The PDK used here is IHP SG13G2 with a modified .lib file: the timing, capacitance and power values were changed, while the .lef, .gds and wire RC files are unchanged. All results below are for the modified .lib, and differ from what the original PDK gives.

[config.mk]
export PLATFORM = ihp-sg13g2
export DESIGN_NAME = ffn_cfg_loader_flat
export DESIGN_NICKNAME = d
export VERILOG_FILES = /design/src/rtl/ffn_cfg_loader_pkg.sv /design/src/rtl/ffn_cfg_loader_if.sv /design/src/rtl/ffn_cfg_section_dec.sv /design/src/rtl/ffn_cfg_loader.sv /design/src/flat_wrapper.sv
export SDC_FILE = /design/constraint.sdc
export NUM_CORES = 1
export LEC_CHECK = 0
export BUFFER_PORTS_ARGS = -buffer_cell sg13g2_buf_2
export CAP_MARGIN = 20
export CORE_ASPECT_RATIO = 1.5
export CORE_UTILIZATION = 35
export CTS_BUF_LIST = sg13g2_buf_2
export DETAILED_ROUTE_END_ITERATION = 10
export LIB_FILES = /design/modified/sg13g2_stdcell_typ_1p20V_25C.lib
export SLEW_MARGIN = 20
export SYNTH_ARGS = -nofsm -noshare
export SYNTH_HDL_FRONTEND = slang
export SYNTH_SLANG_ARGS = --single-unit
[constraint.sdc]
create_clock -name clk -period 2.85 [get_ports clk]
set_input_delay 0.285 -clock clk [delete_from_list [all_inputs] [get_ports clk]]
set_output_delay 0.285 -clock clk [all_outputs]
set_load 0.02 [all_outputs]
[src/rtl/ffn_cfg_loader_pkg.sv]
// Shared FFN configuration layout: region offsets, total size, section and loader-state enums.
package ffn_cfg_loader_pkg;

   localparam int unsigned CHK_W = 32;

   typedef enum logic [1:0] {
      SEC_W1 = 2'd0,
      SEC_B1 = 2'd1,
      SEC_W2 = 2'd2,
      SEC_B2 = 2'd3
   } ffn_cfg_section_t;

   typedef enum logic {
      ST_IDLE = 1'b0,
      ST_LOAD = 1'b1
   } ffn_cfg_ld_state_t;

   function automatic int unsigned ffn_cfg_b1_base(int unsigned emb, int unsigned ff);
      return emb * ff;
   endfunction

   function automatic int unsigned ffn_cfg_w2_base(int unsigned emb, int unsigned ff);
      return emb * ff + ff;
   endfunction

   function automatic int unsigned ffn_cfg_b2_base(int unsigned emb, int unsigned ff);
      return 2 * emb * ff + ff;
   endfunction

   function automatic int unsigned ffn_cfg_total(int unsigned emb, int unsigned ff);
      return emb * ff + ff + ff * emb + emb;
   endfunction

   // Address width shared with the FFN receive side.
   function automatic int unsigned ffn_cfg_addr_w(int unsigned emb, int unsigned ff);
      return $clog2(ffn_cfg_total(emb, ff));
   endfunction

endpackage

[src/rtl/ffn_cfg_loader_if.sv]
// Ready/valid parameter stream from the load fabric into the config loader.
interface ffn_cfg_loader_if #(
   parameter int unsigned DATA_W = 16
);
   logic              s_valid;
   logic              s_ready;
   logic [DATA_W-1:0] s_data;
   logic              s_last;

   modport master (output s_valid, output s_data, output s_last, input s_ready);
   modport slave  (input s_valid, input s_data, input s_last, output s_ready);
endinterface

[src/rtl/ffn_cfg_section_dec.sv]
// Maps an FFN config address to its parameter region.
module ffn_cfg_section_dec
   import ffn_cfg_loader_pkg::*;
#(
   parameter int unsigned EMB    = 64,
   parameter int unsigned FF     = 256,
   parameter int unsigned ADDR_W = ffn_cfg_addr_w(EMB, FF)
) (
   input  logic [ADDR_W-1:0] addr,
   output ffn_cfg_section_t  section_c
);

   localparam int unsigned B1_BASE = ffn_cfg_b1_base(EMB, FF);
   localparam int unsigned W2_BASE = ffn_cfg_w2_base(EMB, FF);
   localparam int unsigned B2_BASE = ffn_cfg_b2_base(EMB, FF);

   always_comb begin
      section_c = SEC_W1;
      if (32'(addr) >= B2_BASE)      section_c = SEC_B2;
      else if (32'(addr) >= W2_BASE) section_c = SEC_W2;
      else if (32'(addr) >= B1_BASE) section_c = SEC_B1;
   end

endmodule

[src/rtl/ffn_cfg_loader.sv]
// Streams W1/b1/W2/b2 words into the FFN config write port with framing check and checksum.
module ffn_cfg_loader
   import ffn_cfg_loader_pkg::*;
#(
   parameter int unsigned EMB    = 64,
   parameter int unsigned FF     = 256,
   parameter int unsigned DATA_W = 16,
   localparam int unsigned TOTAL  = ffn_cfg_total(EMB, FF),
   localparam int unsigned ADDR_W = ffn_cfg_addr_w(EMB, FF)
) (
   input  logic                   clk,
   input  logic                   rst,
   input  logic                   start,
   ffn_cfg_loader_if.slave        s,
   output logic                   cfg_we,
   output logic [ADDR_W-1:0]      cfg_addr,
   output logic [DATA_W-1:0]      cfg_wdata,
   output ffn_cfg_section_t       section,
   output logic                   busy,
   output logic                   done,
   output logic                   err,
   output logic [CHK_W-1:0]       chk_sum
);

   localparam logic [ADDR_W-1:0] LAST_ADDR = ADDR_W'(TOTAL - 1);

   ffn_cfg_ld_state_t state_q, state_d;
   logic [ADDR_W-1:0] cnt_q, cnt_d;
   logic              ready_d, we_d, busy_d, done_d, err_d;
   logic [ADDR_W-1:0] addr_d;
   logic [DATA_W-1:0] wdata_d;
   ffn_cfg_section_t  section_d, sec_c;
   logic [CHK_W-1:0]  chk_d, data_ext_c;
   logic              last_word_c;

   ffn_cfg_section_dec #(.EMB(EMB), .FF(FF), .ADDR_W(ADDR_W)) u_sec_dec (
      .addr      (cnt_q),
      .section_c (sec_c)
   );

   assign data_ext_c  = {{(CHK_W - DATA_W){s.s_data[DATA_W-1]}}, s.s_data};
   assign last_word_c = (cnt_q == LAST_ADDR);

   // Next-state and registered-output values.
   always_comb begin
      state_d   = state_q;
      cnt_d     = cnt_q;
      we_d      = 1'b0;
      addr_d    = cfg_addr;
      wdata_d   = cfg_wdata;
      section_d = section;
      done_d    = 1'b0;
      err_d     = err;
      chk_d     = chk_sum;
      unique case (state_q)
         ST_IDLE: begin
            if (start) begin
               state_d = ST_LOAD;
               cnt_d   = '0;
               err_d   = 1'b0;
               chk_d   = '0;
            end
         end
         ST_LOAD: begin
            if (s.s_valid && s.s_ready) begin
               we_d      = 1'b1;
               addr_d    = cnt_q;
               wdata_d   = s.s_data;
               section_d = sec_c;
               chk_d     = chk_sum + data_ext_c;
               if (s.s_last || last_word_c) begin
                  state_d = ST_IDLE;
                  done_d  = 1'b1;
                  err_d   = !(s.s_last && last_word_c);
               end else begin
                  cnt_d = cnt_q + ADDR_W'(1);
               end
            end
         end
         default: state_d = ST_IDLE;
      endcase
      ready_d = (state_d == ST_LOAD);
      busy_d  = (state_d == ST_LOAD);
   end

   always_ff @(posedge clk) begin
      if (rst) begin
         state_q   <= ST_IDLE;
         cnt_q     <= '0;
         s.s_ready <= 1'b0;
         cfg_we    <= 1'b0;
         cfg_addr  <= '0;
         cfg_wdata <= '0;
         section   <= SEC_W1;
         busy      <= 1'b0;
         done      <= 1'b0;
         err       <= 1'b0;
         chk_sum   <= '0;
      end else begin
         state_q   <= state_d;
         cnt_q     <= cnt_d;
         s.s_ready <= ready_d;
         cfg_we    <= we_d;
         cfg_addr  <= addr_d;
         cfg_wdata <= wdata_d;
         section   <= section_d;
         busy      <= busy_d;
         done      <= done_d;
         err       <= err_d;
         chk_sum   <= chk_d;
      end
   end

endmodule
[src/flat_wrapper.sv]
// flat-port wrapper written by rule: the top's interface ports become plain ports
module ffn_cfg_loader_flat import ffn_cfg_loader_pkg::*;
#(
   parameter int unsigned EMB    = 64,
   parameter int unsigned FF     = 256,
   parameter int unsigned DATA_W = 16,
   localparam int unsigned TOTAL  = ffn_cfg_total(EMB, FF),
   localparam int unsigned ADDR_W = ffn_cfg_addr_w(EMB, FF)
)
  (clk, rst, start, cfg_we, cfg_addr, cfg_wdata, section, busy, done, err, chk_sum, s_s_valid, s_s_data, s_s_last, s_s_ready);
  ffn_cfg_loader_if #(.DATA_W(DATA_W)) s_i ();
  input  logic clk;
  input  logic rst;
  input  logic start;
  output logic cfg_we;
  output logic [ADDR_W-1:0] cfg_addr;
  output logic [DATA_W-1:0] cfg_wdata;
  output ffn_cfg_section_t section;
  output logic busy;
  output logic done;
  output logic err;
  output logic [CHK_W-1:0] chk_sum;
  input wire logic [$bits(s_i.s_valid)-1:0] s_s_valid;
  input wire logic [$bits(s_i.s_data)-1:0] s_s_data;
  input wire logic [$bits(s_i.s_last)-1:0] s_s_last;
  output wire logic [$bits(s_i.s_ready)-1:0] s_s_ready;
  assign s_i.s_valid = s_s_valid;
  assign s_i.s_data = s_s_data;
  assign s_i.s_last = s_s_last;
  assign s_s_ready = s_i.s_ready;
  ffn_cfg_loader #(.EMB(EMB), .FF(FF), .DATA_W(DATA_W)) u_core (.clk(clk), .rst(rst), .start(start), .s(s_i), .cfg_we(cfg_we), .cfg_addr(cfg_addr), .cfg_wdata(cfg_wdata), .section(section), .busy(busy), .done(done), .err(err), .chk_sum(chk_sum));
endmodule
[ihp-sg13g2_excerpts/config.mk]
# Excerpt of ihp-sg13g2/config.mk
# The design's config.mk overrides what is set with ?=.
export DONT_USE_CELLS += \
sg13g2_lgcp_1 \
sg13g2_sighold \
sg13g2_slgcp_1 \
sg13g2_dfrbp_2
export IO_PLACER_V ?= Metal2
export IO_PLACER_H ?= Metal3
export CORE_MARGIN ?= 17.5
export PLACE_DENSITY ?= 0.65
export MIN_ROUTING_LAYER    ?= Metal2
export MAX_ROUTING_LAYER    ?= Metal5
[ihp-sg13g2_excerpts/tech.lef]
# Excerpt of ihp-sg13g2/lef/sg13g2_tech.lef
LAYER Metal2
  TYPE ROUTING ;
  DIRECTION VERTICAL ;
  PITCH 0.48 ;
  WIDTH 0.20 ;
END Metal2
LAYER Metal3
  TYPE ROUTING ;
  DIRECTION HORIZONTAL ;
  PITCH 0.42 ;
  WIDTH 0.20 ;
END Metal3
LAYER Metal4
  TYPE ROUTING ;
  DIRECTION VERTICAL ;
  PITCH 0.48 ;
  WIDTH 0.20 ;
END Metal4
LAYER Metal5
  TYPE ROUTING ;
  DIRECTION HORIZONTAL ;
  PITCH 0.42 ;
  WIDTH 0.20 ;
END Metal5
# Excerpt of ihp-sg13g2/lef/sg13g2_stdcell.lef
SITE CoreSite
  CLASS CORE ;
  SIZE 0.48 BY 3.78 ;
END CoreSite
[ihp-sg13g2_excerpts/setRC.tcl]
# Excerpt of ihp-sg13g2/setRC.tcl
# kohm/um and pF/um, for estimates until the routed wires are extracted.
set_layer_rc -layer Metal2 -resistance 2.53519E-03 -capacitance 1.69121E-04
set_layer_rc -layer Metal3 -resistance 1.54329E-03 -capacitance 1.82832E-04
set_layer_rc -layer Metal4 -resistance 6.31424E-04 -capacitance 1.66454E-04
set_layer_rc -layer Metal5 -resistance 6.84051E-04 -capacitance 8.57431E-05
set_wire_rc -signal -resistance 2.07259E-03 -capacitance 1.73072E-04
set_wire_rc -clock -resistance 2.48603E-03 -capacitance 1.44812E-04
[ihp-sg13g2_excerpts/modified/cells.lib]
/* modified .lib (not the original values) */
/* Excerpt of the modified library that the flow read. It holds, for a selection of cell families,
   the type with the most instances after synthesis of the first run. Some cells of the worst setup
   path after layout of the first run are included. Some of that path's arcs have their delay table,
   with only the index points near the path's slews and loads. Of an arc's conditions, only those
   that set its delay on the path are kept. Further tables are examples, with their first few index
   points only. Other cells, attributes and tables are omitted. */
/* /design/modified/sg13g2_stdcell_typ_1p20V_25C.lib (modified) */
library (sg13g2_stdcell_typ_1p20V_25C) {
  delay_model : table_lookup;
  capacitive_load_unit (1,pf);
  leakage_power_unit : "1pW";
  time_unit : "1ns";
  voltage_unit : "1V";
  nom_voltage : 1.2;
  power_lut_template (POWER_7x7ds1) {
    variable_1 : input_transition_time;
    variable_2 : total_output_net_capacitance;
  }
  lu_table_template (TIMING_DELAY_7x7ds1) {
    variable_1 : input_net_transition;
    variable_2 : total_output_net_capacitance;
  }
  power_lut_template (passive_POWER_7x1ds1) {
    variable_1 : input_transition_time;
  }
  cell (sg13g2_a21oi_1) {
    area : 9.072;
    cell_leakage_power : 143.096;
    pin (Y) {
      direction : "output";
      function : "!((A1*A2)+B1)";
      max_capacitance : 0.3;
    }
    pin (A1) {
      direction : "input";
      capacitance : 0.00304406;
    }
    pin (A2) {
      direction : "input";
      capacitance : 0.00307998;
    }
    pin (B1) {
      direction : "input";
      capacitance : 0.00290707;
    }
  }
  cell (sg13g2_a22oi_1) {
    area : 10.8486;
    pin (Y) {
      direction : "output";
      function : "!((A1*A2)+(B1*B2))";
      max_capacitance : 0.3;
      timing () {
        related_pin : "A1";
        timing_sense : negative_unate;
        timing_type : combinational;
        when : "(A2 * B1)";
        cell_rise (TIMING_DELAY_7x7ds1) {
          index_1 ("0.0186, 0.0966");
          index_2 ("0.001, 0.0234, 0.039");
          values ( \
            "0.0529938, 0.181839, 0.270226", \
            "0.0803874, 0.214479, 0.303232" \
          );
        }
      }
    }
    pin (A1) {
      direction : "input";
      capacitance : 0.00313465;
    }
    pin (A2) {
      direction : "input";
      capacitance : 0.00312665;
    }
    pin (B1) {
      direction : "input";
      capacitance : 0.00306825;
    }
    pin (B2) {
      direction : "input";
      capacitance : 0.00304554;
    }
  }
  cell (sg13g2_and2_1) {
    area : 9.072;
    cell_leakage_power : 264.211;
    pin (X) {
      direction : "output";
      function : "(A*B)";
      max_capacitance : 0.3;
      timing () {
        related_pin : "A";
        timing_sense : positive_unate;
        timing_type : combinational;
        cell_rise (TIMING_DELAY_7x7ds1) {
          index_1 ("0.0186, 0.0966, 0.174");
          index_2 ("0.001, 0.0234, 0.039");
          values ( \
            "0.0603307, 0.122925, 0.162694", \
            "0.0896234, 0.153103, 0.192804", \
            "0.108846, 0.173077, 0.212984" \
          );
        }
      }
    }
    pin (A) {
      direction : "input";
      capacitance : 0.00216118;
    }
    pin (B) {
      direction : "input";
      capacitance : 0.0021557;
    }
  }
  cell (sg13g2_buf_1) {
    area : 7.2576;
    cell_leakage_power : 186.436;
    pin (X) {
      direction : "output";
      function : "A";
      max_capacitance : 0.3;
    }
    pin (A) {
      direction : "input";
      capacitance : 0.00203705;
    }
  }
  cell (sg13g2_dfrbpq_1) {
    area : 48.9888;
    cell_leakage_power : 924.034;
    pin (Q) {
      direction : "output";
      function : "IQ";
      max_capacitance : 0.3;
      timing () {
        related_pin : "CLK";
        timing_sense : non_unate;
        timing_type : rising_edge;
        cell_rise (TIMING_DELAY_7x7ds1) {
          index_1 ("0.0186, 0.0966, 0.174");
          index_2 ("0.001, 0.0234");
          values ( \
            "0.151623, 0.214909", \
            "0.188067, 0.251911", \
            "0.212965, 0.276693" \
          );
        }
      }
    }
    pin (CLK) {
      direction : "input";
      capacitance : 0.00235423;
      internal_power () {
        rise_power (passive_POWER_7x1ds1) {
          index_1 ("0.0186, 0.0966, 0.174");
          values ( \
            "0.012041, 0.0116199, 0.0116487" \
          );
        }
      }
    }
    pin (D) {
      direction : "input";
      capacitance : 0.00120668;
    }
    pin (RESET_B) {
      direction : "input";
      capacitance : 0.00432366;
    }
    ff (IQ,IQN) {
      clear : "RESET_B'";
      clocked_on : "CLK";
      next_state : "D";
    }
  }
  cell (sg13g2_dlygate4sd3_1) {
    area : 16.3296;
    pin (X) {
      direction : "output";
      function : "A";
      max_capacitance : 0.3;
      timing () {
        related_pin : "A";
        timing_sense : positive_unate;
        timing_type : combinational;
        cell_fall (TIMING_DELAY_7x7ds1) {
          index_1 ("0.0186, 0.0966");
          index_2 ("0.001, 0.0234");
          values ( \
            "0.520448, 0.633725", \
            "0.583009, 0.696251" \
          );
        }
      }
    }
    pin (A) {
      direction : "input";
      capacitance : 0.00135158;
    }
  }
  cell (sg13g2_inv_1) {
    area : 5.4432;
    cell_leakage_power : 127.896;
    pin (Y) {
      direction : "output";
      function : "!(A)";
      max_capacitance : 0.3;
      timing () {
        related_pin : "A";
        timing_sense : negative_unate;
        timing_type : combinational;
        cell_rise (TIMING_DELAY_7x7ds1) {
          index_1 ("0.0186, 0.0966, 0.174");
          index_2 ("0.001, 0.0234");
          values ( \
            "0.0207703, 0.0857459", \
            "0.0402317, 0.128653", \
            "0.0499539, 0.16264" \
          );
        }
      }
    }
    pin (A) {
      direction : "input";
      capacitance : 0.0025807;
    }
  }
  cell (sg13g2_mux2_2) {
    area : 19.9584;
    cell_leakage_power : 692.814;
    pin (X) {
      direction : "output";
      function : "(!S*A0)+(S*A1)";
      max_capacitance : 0.6;
      timing () {
        related_pin : "A0";
        timing_sense : positive_unate;
        timing_type : combinational;
        cell_rise (TIMING_DELAY_7x7ds1) {
          index_1 ("0.0186, 0.0966");
          index_2 ("0.001, 0.0468, 0.078");
          values ( \
            "0.119715, 0.223123, 0.281925", \
            "0.169826, 0.27383, 0.332535" \
          );
        }
      }
    }
    pin (A0) {
      direction : "input";
      capacitance : 0.00202362;
    }
    pin (A1) {
      direction : "input";
      capacitance : 0.00209895;
    }
    pin (S) {
      direction : "input";
      capacitance : 0.00368079;
    }
  }
  cell (sg13g2_nand2_1) {
    area : 7.2576;
    cell_leakage_power : 136.493;
    pin (Y) {
      direction : "output";
      function : "!(A*B)";
      max_capacitance : 0.3;
      internal_power () {
        related_pin : "B";
        rise_power (POWER_7x7ds1) {
          index_1 ("0.0186, 0.0966");
          index_2 ("0.001, 0.0234");
          values ( \
            "0.00375957, 0.00404393", \
            "0.00346555, 0.00378157" \
          );
        }
      }
    }
    pin (A) {
      direction : "input";
      capacitance : 0.00291479;
    }
    pin (B) {
      direction : "input";
      capacitance : 0.0030079;
    }
  }
  cell (sg13g2_nand3b_1) {
    area : 12.7008;
    pin (Y) {
      direction : "output";
      function : "!(!A_N*B*C)";
      max_capacitance : 0.3;
      timing () {
        related_pin : "B";
        timing_sense : negative_unate;
        timing_type : combinational;
        cell_rise (TIMING_DELAY_7x7ds1) {
          index_1 ("0.0966, 0.174");
          index_2 ("0.001, 0.0234");
          values ( \
            "0.0650224, 0.155737", \
            "0.0824082, 0.195527" \
          );
        }
      }
    }
    pin (A_N) {
      direction : "input";
      capacitance : 0.00224479;
    }
    pin (B) {
      direction : "input";
      capacitance : 0.00300282;
    }
    pin (C) {
      direction : "input";
      capacitance : 0.00301974;
    }
  }
  cell (sg13g2_nor2_1) {
    area : 7.2576;
    cell_leakage_power : 111.117;
    pin (Y) {
      direction : "output";
      function : "!(A+B)";
      max_capacitance : 0.3;
      internal_power () {
        related_pin : "B";
        rise_power (POWER_7x7ds1) {
          index_1 ("0.0186, 0.0966");
          index_2 ("0.001, 0.0234, 0.039");
          values ( \
            "0.00395054, 0.00468944, 0.00469388", \
            "0.003803, 0.00424148, 0.00430429" \
          );
        }
      }
    }
    pin (A) {
      direction : "input";
      capacitance : 0.00322312;
    }
    pin (B) {
      direction : "input";
      capacitance : 0.0030942;
    }
  }
  cell (sg13g2_nor3_1) {
    area : 9.072;
    pin (Y) {
      direction : "output";
      function : "!(A+B+C)";
      max_capacitance : 0.3;
      timing () {
        related_pin : "C";
        timing_sense : negative_unate;
        timing_type : combinational;
        cell_fall (TIMING_DELAY_7x7ds1) {
          index_1 ("0.0966, 0.174");
          index_2 ("0.001, 0.0234");
          values ( \
            "0.044578, 0.112276", \
            "0.0562217, 0.14456" \
          );
        }
      }
    }
    pin (A) {
      direction : "input";
      capacitance : 0.00319164;
    }
    pin (B) {
      direction : "input";
      capacitance : 0.0032036;
    }
    pin (C) {
      direction : "input";
      capacitance : 0.00307269;
    }
  }
  cell (sg13g2_o21ai_1) {
    area : 9.072;
    cell_leakage_power : 250.747;
    pin (Y) {
      direction : "output";
      function : "!((A1+A2)*B1)";
      max_capacitance : 0.3;
      timing () {
        related_pin : "A1";
        timing_sense : negative_unate;
        timing_type : combinational;
        cell_rise (TIMING_DELAY_7x7ds1) {
          index_1 ("0.174, 0.3294, 0.6408, 1.263");
          index_2 ("0.001, 0.0234, 0.039");
          values ( \
            "0.0933849, 0.232687, 0.321275", \
            "0.114948, 0.274307, 0.366615", \
            "0.145191, 0.343607, 0.447495", \
            "0.188689, 0.447381, 0.572696" \
          );
        }
        cell_fall (TIMING_DELAY_7x7ds1) {
          index_1 ("0.174, 0.3294, 0.6408");
          index_2 ("0.0234, 0.039");
          values ( \
            "0.169164, 0.224723", \
            "0.20873, 0.27056", \
            "0.269336, 0.344293" \
          );
        }
      }
    }
    pin (A1) {
      direction : "input";
      capacitance : 0.00354013;
    }
    pin (A2) {
      direction : "input";
      capacitance : 0.00350763;
    }
    pin (B1) {
      direction : "input";
      capacitance : 0.00337011;
    }
  }
  cell (sg13g2_or2_1) {
    area : 9.072;
    cell_leakage_power : 194.173;
    pin (X) {
      direction : "output";
      function : "(A+B)";
      max_capacitance : 0.3;
      timing () {
        related_pin : "A";
        timing_sense : positive_unate;
        timing_type : combinational;
        cell_rise (TIMING_DELAY_7x7ds1) {
          index_1 ("0.0186, 0.0966, 0.174");
          index_2 ("0.001, 0.0234");
          values ( \
            "0.0501664, 0.108883", \
            "0.0832421, 0.142425", \
            "0.104572, 0.164529" \
          );
        }
      }
    }
    pin (A) {
      direction : "input";
      capacitance : 0.00175281;
    }
    pin (B) {
      direction : "input";
      capacitance : 0.00163096;
    }
  }
  cell (sg13g2_tiehi) {
    area : 7.2576;
    cell_leakage_power : 126.584;
    pin (L_HI) {
      direction : "output";
      function : "1";
    }
  }
  cell (sg13g2_xnor2_1) {
    area : 14.5152;
    cell_leakage_power : 288.255;
    pin (Y) {
      direction : "output";
      function : "!(A^B)";
      max_capacitance : 0.3;
      timing () {
        related_pin : "A";
        timing_sense : non_unate;
        timing_type : combinational;
        cell_rise (TIMING_DELAY_7x7ds1) {
          index_1 ("0.0186, 0.0966");
          index_2 ("0.001, 0.0234");
          values ( \
            "0.0805062, 0.275894", \
            "0.121268, 0.323503" \
          );
        }
      }
    }
    pin (A) {
      direction : "input";
      capacitance : 0.00483474;
    }
    pin (B) {
      direction : "input";
      capacitance : 0.00437595;
    }
  }
}
The following results are with the modified .lib, not the original.
# Cells and area after synthesis of the first run, for the excerpt's cell types
[synth_cells_by_type]
columns = ["cell", "count", "total_area_um2"]
rows = [
  ["nand2_1", 105, 762.0],
  ["dfrbpq_1", 86, 4213.0],
  ["nor2_1", 74, 537.1],
  ["a21oi_1", 56, 508.0],
  ["o21ai_1", 54, 489.9],
  ["buf_1", 35, 254.0],
  ["nor3_1", 31, 281.2],
  ["and2_1", 27, 244.9],
  ["inv_1", 21, 114.3],
  ["a22oi_1", 18, 195.3],
  ["xnor2_1", 15, 217.7],
  ["or2_1", 12, 108.9],
  ["mux2_2", 7, 139.7],
  ["nand3b_1", 7, 88.9],
  ["tiehi", 1, 7.3],
  ["types not in the excerpt (24)", 187, 2375.0],
  ["total", 736, 10537.4],
]

# Slew, load and delay along the final worst setup path of the first run
# Loads are pin plus wire capacitance. Wire resistance can move a delay away from a plain table lookup.
[layout_path_start]
path_kind = "input-to-reg"
port_arrival_ns = 0.2850
[layout_arcs]
columns = ["cell", "arc", "edge_in_out", "wire_delay_in_ns", "input_slew_ns", "load_pF", "cell_delay_ns"]
rows = [
  ["dlygate4sd3_1", "A to X", "fall to fall", 0.0000, 0.0000, 0.0031, 0.5162],
  ["buf_2", "A to X", "fall to fall", 0.0000, 0.0540, 0.0180, 0.1458],
  ["a22oi_1", "B1 to Y", "fall to rise", 0.0002, 0.0583, 0.0148, 0.1528],
  ["nor3_1", "C to Y", "rise to fall", 0.0002, 0.1558, 0.0136, 0.1003],
  ["a22oi_1", "A1 to Y", "fall to rise", 0.0002, 0.0710, 0.0227, 0.1996],
  ["o21ai_1", "A1 to Y", "rise to fall", 0.0003, 0.2156, 0.0334, 0.2158],
  ["o21ai_1", "A1 to Y", "fall to rise", 0.0006, 0.1808, 0.0073, 0.1335],
  ["nand4_1", "C to Y", "rise to fall", 0.0000, 0.1019, 0.0353, 0.4355],
  ["o21ai_1", "A1 to Y", "fall to rise", 0.0013, 0.4614, 0.0122, 0.2153],
  ["nand4_1", "C to Y", "rise to fall", 0.0002, 0.1607, 0.0051, 0.1756],
  ["nand3b_1", "B to Y", "fall to rise", 0.0001, 0.1322, 0.0017, 0.0763],
]
[layout_path_end]
arrival_time_ns = 2.6548
required_time_ns = 3.2454
setup_slack_ns = 0.5906

The following results are with the modified .lib, not the original.
==> flow_summary.toml, run 1 <==
[timing]
slew_violations = 0
tightest_slew_ns = 0.461
hold_violations = 0
min_period_ns = 2.26
fmax_mhz = 443
fin_hold_ws_ns = 0.0998
skew_ns = 0.0257
min_period_over_period = 0.793
relSlewSlack = 0.816
drv_fanout = 1
rsz0062_at_grt = "no"
setup_viol = 0
fin_setup_tns_ns = 0

[critical_path]
worst-path-buf-inv = 2
crit_type = "in -> reg"
worstPathMaxFanout = 7
cpMostUsedCell = "o21ai_1"
worstPathArrival_ns = 2.65
cp_slowest_cell = "dlygate4sd3_1"
critPathCaptureType = "register"
reg2reg_depth = 9
slowest_delay_ns = 0.52
crit_chain = "dlygate4sd3_1, buf_2, a22oi_1, nor3_1, a22oi_1, o21ai_1, o21ai_1, nand4_1, o21ai_1, nand4_1, nand3b_1"
startpoint_type = "primary input"
required_ns = 3.25
crit_family = "compound AO/OA/AOI/OAI gates"
cp.depth = 11

[outcome]
status = "finished, violations left"
violations = "max-fanout violations"

[clock_network]
clock_latency_ns = 0.53
clock_path_buffers = 2
cts_resized = 0
cts_tree = "done"
htreeDepth = 4
cts_buffers = 17
root_buffer = "buf_2"
cts_num_sinks = 86
clkTransAtPathRegs_ns = 0.11

[final_layout]
antenna_cells = 0
final_util = 0.407
area_growth_pct = 13.2
drive_gt1_frac = 0.134
finish.net_count = 941

[power]
power.total_mw = 2.93
powerDensity_mw_per_mm2 = 245
power_leakage_nw = 2380
vdd_drop_max_v = 0.00237

[routing]
wl_microns = 21800
drt-initial-drc-count = 289
drt_first_pass_iters = 5
drcViolationCount = 0
vias = 5311
wl_per_cell_microns = 23.5
vias_per_cell = 5.72
ant_nets = 0

[global_route]
overflow = 0
grt_antenna_before_repair = 0
grt_pass1_vias = 5169
grt_max_degree = 17
grt_first_pass_wirelength_microns = 34200
track_usage = 0.0676

[yosys]
seq_area_frac_synth = 0.400
synth_largest_area_cell = "dfrbpq_1"
ys_top_cells_by_count = "nand2_1, dfrbpq_1, nor2_1"
synthMostInstantiatedCell = "nand2_1"
syn_area_sq_mm = 0.0105
ys_types = 39
syn_area_per_cell_sq_um = 14.3
synth_top_flop_cell = "dfrbpq_1"
synth-seq-cells = 86
synth_top_area_frac = 0.400
synth.area.top_cells = "dfrbpq_1, nand2_1, nor2_1"
yosysWarnings = 1
netlist_instances = 736

[hold_path]
hp-class = "in -> reg"
whs_path_depth = 5

[floorplanning]
fp.dieH_microns = 248
num_rows = 55
nWellTaps = 0
core_sq_mm = 0.0293
ios = 92
die_w_microns = 177
die_area_sq_mm = 0.0437
initial_core_util = 0.359

[place]
port_buffers = 91
place_hpwl_microns = 17000
gp_congestion = 0.513

[job]
maxCapViolCount = 0
==> kinds of logic after synthesis <==
| group | count (synthesis) | synth area share |
|---|---|---|
| and+or+nand+nor | 355 | 0.296 |
| AOI/OAI and AO/OA | 156 | 0.148 |
| buffers and inverters | 98 | 0.0944 |
| DFF | 86 | 0.400 |
| xor gates and xnor gates | 26 | 0.0358 |
| muxes | 14 | 0.0253 |
| other | 1 | 0.000689 |
==> final timing paths <==
path	startpoint	endpoint	slack, ns
max	s_s_data[1]	u_core.chk_sum[16]$_SDFFE_PP0P_	0.59
min	s_s_valid	u_core.cnt_q[0]$_SDFFE_PP0P_	0.1
max reg2reg	u_core.chk_sum[1]$_SDFFE_PP0P_	u_core.chk_sum[16]$_SDFFE_PP0P_	0.78
min reg2reg	u_core.chk_sum[31]$_SDFFE_PP0P_	u_core.chk_sum[31]$_SDFFE_PP0P_	0.31
==> cells in the final DEF, fill, tap and decap left out, types with 2 or more instances in the layout <==
| cell type | instances |
|---|---|
| nand4_1 | 18 |
| nand3b_1 | 7 |
| nor2_1 | 74 |
| dlygate4sd3_1 | 16 |
| mux2_1 | 7 |
| o21ai_1 | 54 |
| and2_1 | 27 |
| or2_1 | 12 |
| nor3_1 | 31 |
| nand3_1 | 16 |
| buf_2 | 108 |
| inv_1 | 31 |
| or3_1 | 5 |
| buf_1 | 50 |
| dfrbpq_1 | 86 |
| mux2_2 | 7 |
| nor2b_1 | 8 |
| xor2_1 | 11 |
| xnor2_1 | 15 |
| a21o_1 | 20 |
| nor4_1 | 8 |
| or4_1 | 3 |
| and4_1 | 6 |
| nand2b_1 | 15 |
| nand2_1 | 105 |
| a21oi_1 | 56 |
| nor2_2 | 2 |
| a22oi_1 | 18 |
| and3_1 | 12 |
| tiehi | 86 |
| a221oi_1 | 7 |
==> worst register-to-register path, stage delays in order, from the launching register on <==
cell      delay [ns]
dfrbpq_1        0.24
a22oi_1         0.15
nor3_1          0.10
a22oi_1         0.20
o21ai_1         0.22
o21ai_1         0.13
nand4_1         0.44
o21ai_1         0.22
nand4_1         0.18
nand3b_1        0.08
==> power by group <==
part           switching, mW  internal, mW
Sequential            0.0479          1.84
Clock                  0.267         0.182
Combinational          0.281         0.306
==> layer usage <==
layer / wire length, microns / up-vias / global-route usage / share of wire
Metal1: - / 2844 / - / -
Metal2: 12400 / 2379 / 0.177 / 0.57
Metal5: 0 / - / 0 / 0
Metal3: 9050 / 88 / 0.101 / 0.41
Metal4: 418 / 0 / 0 / 0.019
==> per-stage QoR <==
| step | instance area [sq um] | instances | setup WS, ns |
|---|---|---|---|
| final | 11900 | 928 | 0.591 |
| after global routing | 11900 | 928 | 0.489 |
| after CTS | 11800 | 918 | 0.676 |
| after detailed placement | 11500 | 885 | 0.663 |
| after global placement | 11500 | 885 | 0.720 |
| after floorplan | 11200 | 821 | 0.930 |
==> repair_timing <==
| item | CTS | global route |
|---|---|---|
| setup buffers | 0 | 0 |
| hold buffers | 6 | 10 |
| hold endpoints to repair | 7 | 10 |
==> layout make-up <==
class,instances,area (sq um)
fillers,1912,17400
multi-input cells,551,5320
flip-flops and latches,86,4210
clock inverters,10,54.4
inverters,21,114
clock buffers,17,154
repair buffers,157,1450
tie cells,86,624
==> state kept, by name, summed over array words and instances, names as in the netlist <==
signal and count:
u_core.cfg_wdata 16, u_core.cfg_addr 16, u_core.done 1, u_core.cnt_q 16, u_core.section 2, u_core.s.s_ready 1, u_core.chk_sum 32, u_core.err 1
u_core.cfg_we 1
Power figures use the tool's default switching activity.
==> run 2, diff against run 1 <==
==> constraint.sdc (replaced) <==
create_clock -name clk -period 2.15 [get_ports clk]
set_input_delay 0.215 -clock clk [delete_from_list [all_inputs] [get_ports clk]]
set_output_delay 0.215 -clock clk [all_outputs]
set_load 0.02 [all_outputs]
The following results are with the modified .lib, not the original.
==> run 2 against run 1 <==
Largest power group unchanged. The run still ends with max-fanout violations unresolved. Critical endpoint is now u_core.cfg_wdata[0]$_SDFFE_PP0P_. Setup slack worse by 0.53 ns. Die area unchanged. Via count up 1.1%.
==> flow_summary.toml, run 2 (synthesized netlist as in run 1, its figures left out) <==
[clock_network]
root_buffer = "buf_2"
cts_buffers = 17
cts_tree = "done"
cts_num_sinks = 86
htreeDepth = 4
clock_path_buffers = 2
clock_latency_ns = 0.51
clkTransAtPathRegs_ns = 0.11
cts_setup_buffers = 0

[critical_path]
regToRegStartpoint = "u_core.s.s_ready$_SDFF_PP0_"
crit_type = "in -> reg"
worstPathMaxFanout = 8
critPathCaptureType = "register"
startpoint_type = "primary input"
slowest_delay_ns = 0.55
worst-path-buf-inv = 6
crit_family = "buffers and inverters"
crit_path_start = "s_s_valid"
worstPathArrival_ns = 2.48
required_ns = 2.54
crit_chain = "dlygate4sd3_1, buf_2, nand2_1, buf_1, buf_1, buf_2, nand2_1, a21oi_1, dlygate4sd3_1"
cp_slowest_cell = "dlygate4sd3_1"

[final_layout]
area_growth_pct = 13.8
final_cells = 935
layout_common_cells = "buf_2, nand2_1, dfrbpq_1, tiehi, nor2_1"
antenna_cells = 0
final_common_cell = "buf_2"
largest_reg_flops = 32
largest_register = "u_core.chk_sum"
drive_gt1_frac = 0.134
multi_input_area_sq_mm = 0.00532
fillers = 1894
finish.net_count = 948
regArea_sq_mm = 0.00421
final_util = 0.409

[floorplanning]
ios = 92
core_sq_mm = 0.0293
num_rows = 55
fp.dieH_microns = 248
die_w_microns = 177
die_area_sq_mm = 0.0437
initial_core_util = 0.359
nWellTaps = 0

[timing]
tightest_slew_ns = 0.300
fin_hold_ws_ns = 0.197
relSlewSlack = 0.880
rsz0062_at_grt = "no"
setup_viol = 0
fmax_mhz = 479
drv_fanout = 1
fin_setup_tns_ns = 0
slew_violations = 0
hold_violations = 0
skew_ns = 0.0228
min_period_ns = 2.09
min_period_over_period = 0.972

[place]
place_hpwl_microns = 17200
placed_cells = 891
port_buffers = 91
gp_congestion = 0.510

[power]
power_leakage_nw = 2370
powerDensity_mw_per_mm2 = 324
vdd_drop_max_v = 0.00834

[global_route]
grt_pass1_vias = 5326
overflow = 0
grt_antenna_before_repair = 0
grt_max_degree = 17
track_usage = 0.0676
grt_first_pass_wirelength_microns = 34200

[outcome]
status = "finished, violations left"
violations = "max-fanout violations"

[routing]
drt_first_pass_iters = 4
drcViolationCount = 0
vias = 5368
vias_per_cell = 5.74
wirelength_metal2_microns = 12100
route.metal3.wl_microns = 9020
wl_microns = 21900
drt-initial-drc-count = 303
dr_wl_metal4_microns = 709
ant_nets = 0
wl_per_cell_microns = 23.4

[hold_path]
hp-class = "in -> reg"
hold_start = "s_s_data[7]"

[job]
maxCapViolCount = 0
==> run 2: through the flow <==
| stage | power (mW) | instance area [sq um] | setup slack [ns] |
|---|---|---|---|
| after floorplan | 3.17 | 11200 | 0.245 |
| after global placement | 3.33 | 11500 | 0.188 |
| after detailed placement | 3.34 | 11500 | 0.142 |
| after CTS | 3.92 | 12000 | 0.0704 |
| after global routing | 4.07 | 12000 | 0.0256 |
| final | 3.89 | 12000 | 0.0607 |
==> run 2: worst paths after layout <==
path / to / slack [ns] / cells past startpoint
max: u_core.cfg_wdata[0]$_SDFFE_PP0P_ / 0.06 / 9
min: u_core.cfg_wdata[7]$_SDFFE_PP0P_ / 0.20 / 4
max reg2reg: u_core.cfg_wdata[0]$_SDFFE_PP0P_ / 0.18 / 7
min reg2reg: u_core.chk_sum[31]$_SDFFE_PP0P_ / 0.30 / 2
==> run 2: layer usage <==
metal,vias to the layer above,global-route usage,share of wire
Metal5,-,0,0.0012
Metal4,2,0.00183,0.032
Metal3,120,0.0989,0.41
Metal2,2382,0.178,0.55
Metal1,2864,-,-
==> run 2: what timing repair did <==
action / in CTS / in global routing
endpoints found under the hold margin: 18 / 1
hold buffers: 16 / 1
resized for setup: 0 / 1
endpoints found under the setup margin: 0 / 1
==> run 2: final cells by class <==
class	count	share of cell area
clock buffer	17	0.0129
clock inverter	10	0.00454
inverter	21	0.00953
multi-input combinational	551	0.444
sequential	86	0.351
tie	86	0.0520
timing repair buffer	164	0.126
==> run 2: where the power goes <==
part,total (mW),switching [mW],internal (mW)
sequential,2.51,0.0641,2.44
combinational,0.785,0.374,0.411
clock,0.600,0.356,0.241
total,3.89,0.794,3.09
==> run 2: tightest hold or removal path, cell delays in order <==
cell     delay [ns]
buf_2          0.10
buf_1          0.22
nand2_1        0.08
a21oi_1        0.06
==> run 3, diff against run 2 <==
--- a/config.mk
+++ b/config.mk
@@ -15,4 +15,5 @@
 export SLEW_MARGIN = 20
 export SYNTH_ARGS = -nofsm -noshare
 export SYNTH_HDL_FRONTEND = slang
+export SYNTH_HIERARCHICAL = 1
 export SYNTH_SLANG_ARGS = --single-unit
The following results are with the modified .lib, not the original.
==> run 3 against run 2 <==
The flow still finishes with violations (max-fanout violations). Design area is 1.2% higher. Die area is 0.37% higher. Clock skew is 0.00075 ns higher. Global-route usage is 0.17 points higher. Critical endpoint is now u_core/chk_sum[14]$_SDFFE_PP0P_. Highest routed layer is now Metal4.
==> flow_summary.toml, run 3 <==
[outcome]
status = "finished, violations left"
violations = "max-fanout violations"

[timing]
fmax_mhz = 481
rsz0062_at_grt = "no"
slew_violations = 0
min_period_ns = 2.08
final.setup.worst_slack_ns = 0.0696
fin_setup_tns_ns = 0
tightest_slew_ns = 0.407
min_period_over_period = 0.968
drv_fanout = 1
relSlewSlack = 0.838
setup_viol = 0
skew_ns = 0.0236
hold_violations = 0

[power]
p_switching_uw = 664
p_sw_frac = 0.187
vdd_drop_max_v = 0.00475
pwr-share-clk = 0.166
powerDensity_mw_per_mm2 = 293
combPwrFrac = 0.154
seqPwrFrac = 0.680
power_leakage_nw = 2350
power.total_mw = 3.55
intPower_mw = 2.89

[floorplanning]
fp.dieH_microns = 248
initial_core_util = 0.360
ios = 92
core_sq_mm = 0.0294
die_area_sq_mm = 0.0439
nWellTaps = 0
num_rows = 55
die_w_microns = 177

[final_layout]
largest_reg_flops = 32
layout_common_cells = "nand2_1, buf_2, tiehi"
largest_register = "u_core/chk_sum"
final_common_cell = "nand2_1"
fillers = 1934
drive_gt1_frac = 0.143
finish.net_count = 953
antenna_cells = 0
area_growth_pct = 14.7
post-route-cell-area_sq_mm = 0.0121
final_util = 0.412

[yosys]
synth.area.top_cells = "dfrbpq_1, nand2_1, a21oi_1"
synth_top_flop_cell = "dfrbpq_1"
ys_types = 41
ys_top_cells_by_count = "nand2_1, dfrbpq_1, nor2_1"
syn_area_per_cell_sq_um = 14.5
synth-seq-cells = 86
synth_largest_area_cell = "dfrbpq_1"
synthMostInstantiatedCell = "nand2_1"
syn_area_sq_mm = 0.0106
synth_top_area_frac = 0.398
seq_area_frac_synth = 0.398
yosysWarnings = 5
netlist_instances = 732

[routing]
ant_nets = 0
wl_microns = 22600
vias_per_cell = 5.90
wirelength_metal2_microns = 12800
vias = 5546
wl_per_cell_microns = 24.0
route.metal3.wl_microns = 8910
drt_first_pass_iters = 5
dr_wl_metal4_microns = 830
drcViolationCount = 0
drt-initial-drc-count = 218

[place]
gp_congestion = 0.504
port_buffers = 91
place_hpwl_microns = 17700
post-place-ws_ns = 0.0675
place_area_sq_mm = 0.0116

[critical_path]
required_ns = 2.55
worst-path-buf-inv = 3
regToRegStartpoint = "u_core/chk_sum[0]$_SDFFE_PP0P_"
cp_slowest_cell = "dlygate4sd3_1"
slowest_delay_ns = 0.51
r2r-end = "u_core/chk_sum[14]$_SDFFE_PP0P_"
reg2reg_depth = 10
worstPathArrival_ns = 2.48
crit_chain = "dlygate4sd3_1, buf_2, nor2_1, o21ai_1, a221oi_1, a221oi_1, buf_2, nand3_1, nand4_1, xnor2_1, mux2_1, a21oi_1"
startpoint_type = "primary input"
crit_family = "buffers and inverters"
reg2reg_slack_ns = 0.19
worstPathMaxFanout = 6
crit_type = "in -> reg"
critPathCaptureType = "register"

[global_route]
grt-busiest-layer = "Metal2"
metal4_usage = 0.00101
grt_antenna_before_repair = 0
grt_util_metal2 = 0.188
grt_pass1_vias = 5333
grt_max_degree = 17
metal3_usage = 0.0972
grt_first_pass_wirelength_microns = 35000
track_usage = 0.0693
overflow = 0

[clock_network]
root_buffer = "buf_2"
clock_latency_ns = 0.52
cts_buffers = 17
clkTransAtPathRegs_ns = 0.12
clock_path_buffers = 2
cts_tree = "done"
cts_num_sinks = 86
htreeDepth = 4

[hold_path]
holdPathEnd = "u_core/chk_sum[11]$_SDFFE_PP0P_"
hold_start = "rst"
whs_path_depth = 4
hp-class = "in -> reg"

[job]
maxCapViolCount = 0
==> run 3: worst max path at each step <==
stage	from	to	slack, ns	depth (start not counted)
after detailed placement	s_s_data[0]	u_core/chk_sum[14]$_SDFFE_PP0P_	0.07	11
after CTS	s_s_data[0]	u_core/chk_sum[14]$_SDFFE_PP0P_	0.08	12
final	s_s_data[1]	u_core/chk_sum[14]$_SDFFE_PP0P_	0.07	12
after global placement	s_s_data[0]	u_core/chk_sum[14]$_SDFFE_PP0P_	0.11	11
after floorplan	u_core/chk_sum[12]$_SDFFE_PP0P_	u_core/chk_sum[30]$_SDFFE_PP0P_	0.33	11
after global routing	s_s_data[1]	u_core/chk_sum[14]$_SDFFE_PP0P_	0.008	12
==> run 3: cell families (layout without fill, tap and decap cells) <==
family | after synthesis | count (layout) | synth area share
flip-flops | 86 | 86 | 0.398
AND/OR/NAND/NOR | 359 | 359 | 0.310
XOR/XNOR | 32 | 32 | 0.0439
multiplexers | 9 | 9 | 0.0156
buffers and inverters | 97 | 220 | 0.0919
other | 1 | 86 | 0.000686
AO/OA/AOI/OAI | 148 | 148 | 0.140
==> run 3: what timing repair did <==
| item | in CTS | in global routing |
|---|---|---|
| hold buffers | 16 | 2 |
| endpoints found under the hold margin | 16 | 2 |
| gates resized for setup | 0 | 2 |
| setup buffers | 0 | 2 |
| endpoints found under the setup margin | 0 | 3 |
==> run 3: tightest hold or removal path: stages <==
cell and delay [ns]:
buf_2 0.15, or2_1 0.11, o21ai_1 0.04, a21o_1 0.11
==> run 3: layout make-up <==
type / instances / area [sq um] / share of cell area
clock buffer: 17 / 154 / 0.0127
clock inverter: 10 / 54.4 / 0.00448
inverter: 25 / 143 / 0.0118
multi-input combinational: 548 / 5390 / 0.444
sequential: 86 / 4210 / 0.347
tie: 86 / 624 / 0.0514
timing repair buffer: 168 / 1550 / 0.128
==> run 3: power by group through the flow <==
stage | clock (mW) | combinational [mW] | sequential [mW]
2_1_floorplan | 0 | 0.388 | 2.49
3_3_place_gp | 0 | 0.514 | 2.48
3_5_place_dp | 0 | 0.516 | 2.49
4_1_cts | 0.618 | 0.542 | 2.41
5_1_grt | 0.678 | 0.597 | 2.42
6_report | 0.591 | 0.547 | 2.42
==> run 3: layer usage <==
metal,vias up,share of wire
Metal2,2514,0.57
Metal3,139,0.39
Metal1,2893,-
Metal4,0,0.037
Metal5,-,0
==> run 3: through the flow <==
step / hold slack [ns] / cells
after global routing: 0.0689 / 940
after CTS: 0.0266 / 936
final: 0.124 / 940
after global placement: 0.283 / 893
after detailed placement: 0.287 / 893
after floorplan: 0.288 / 817
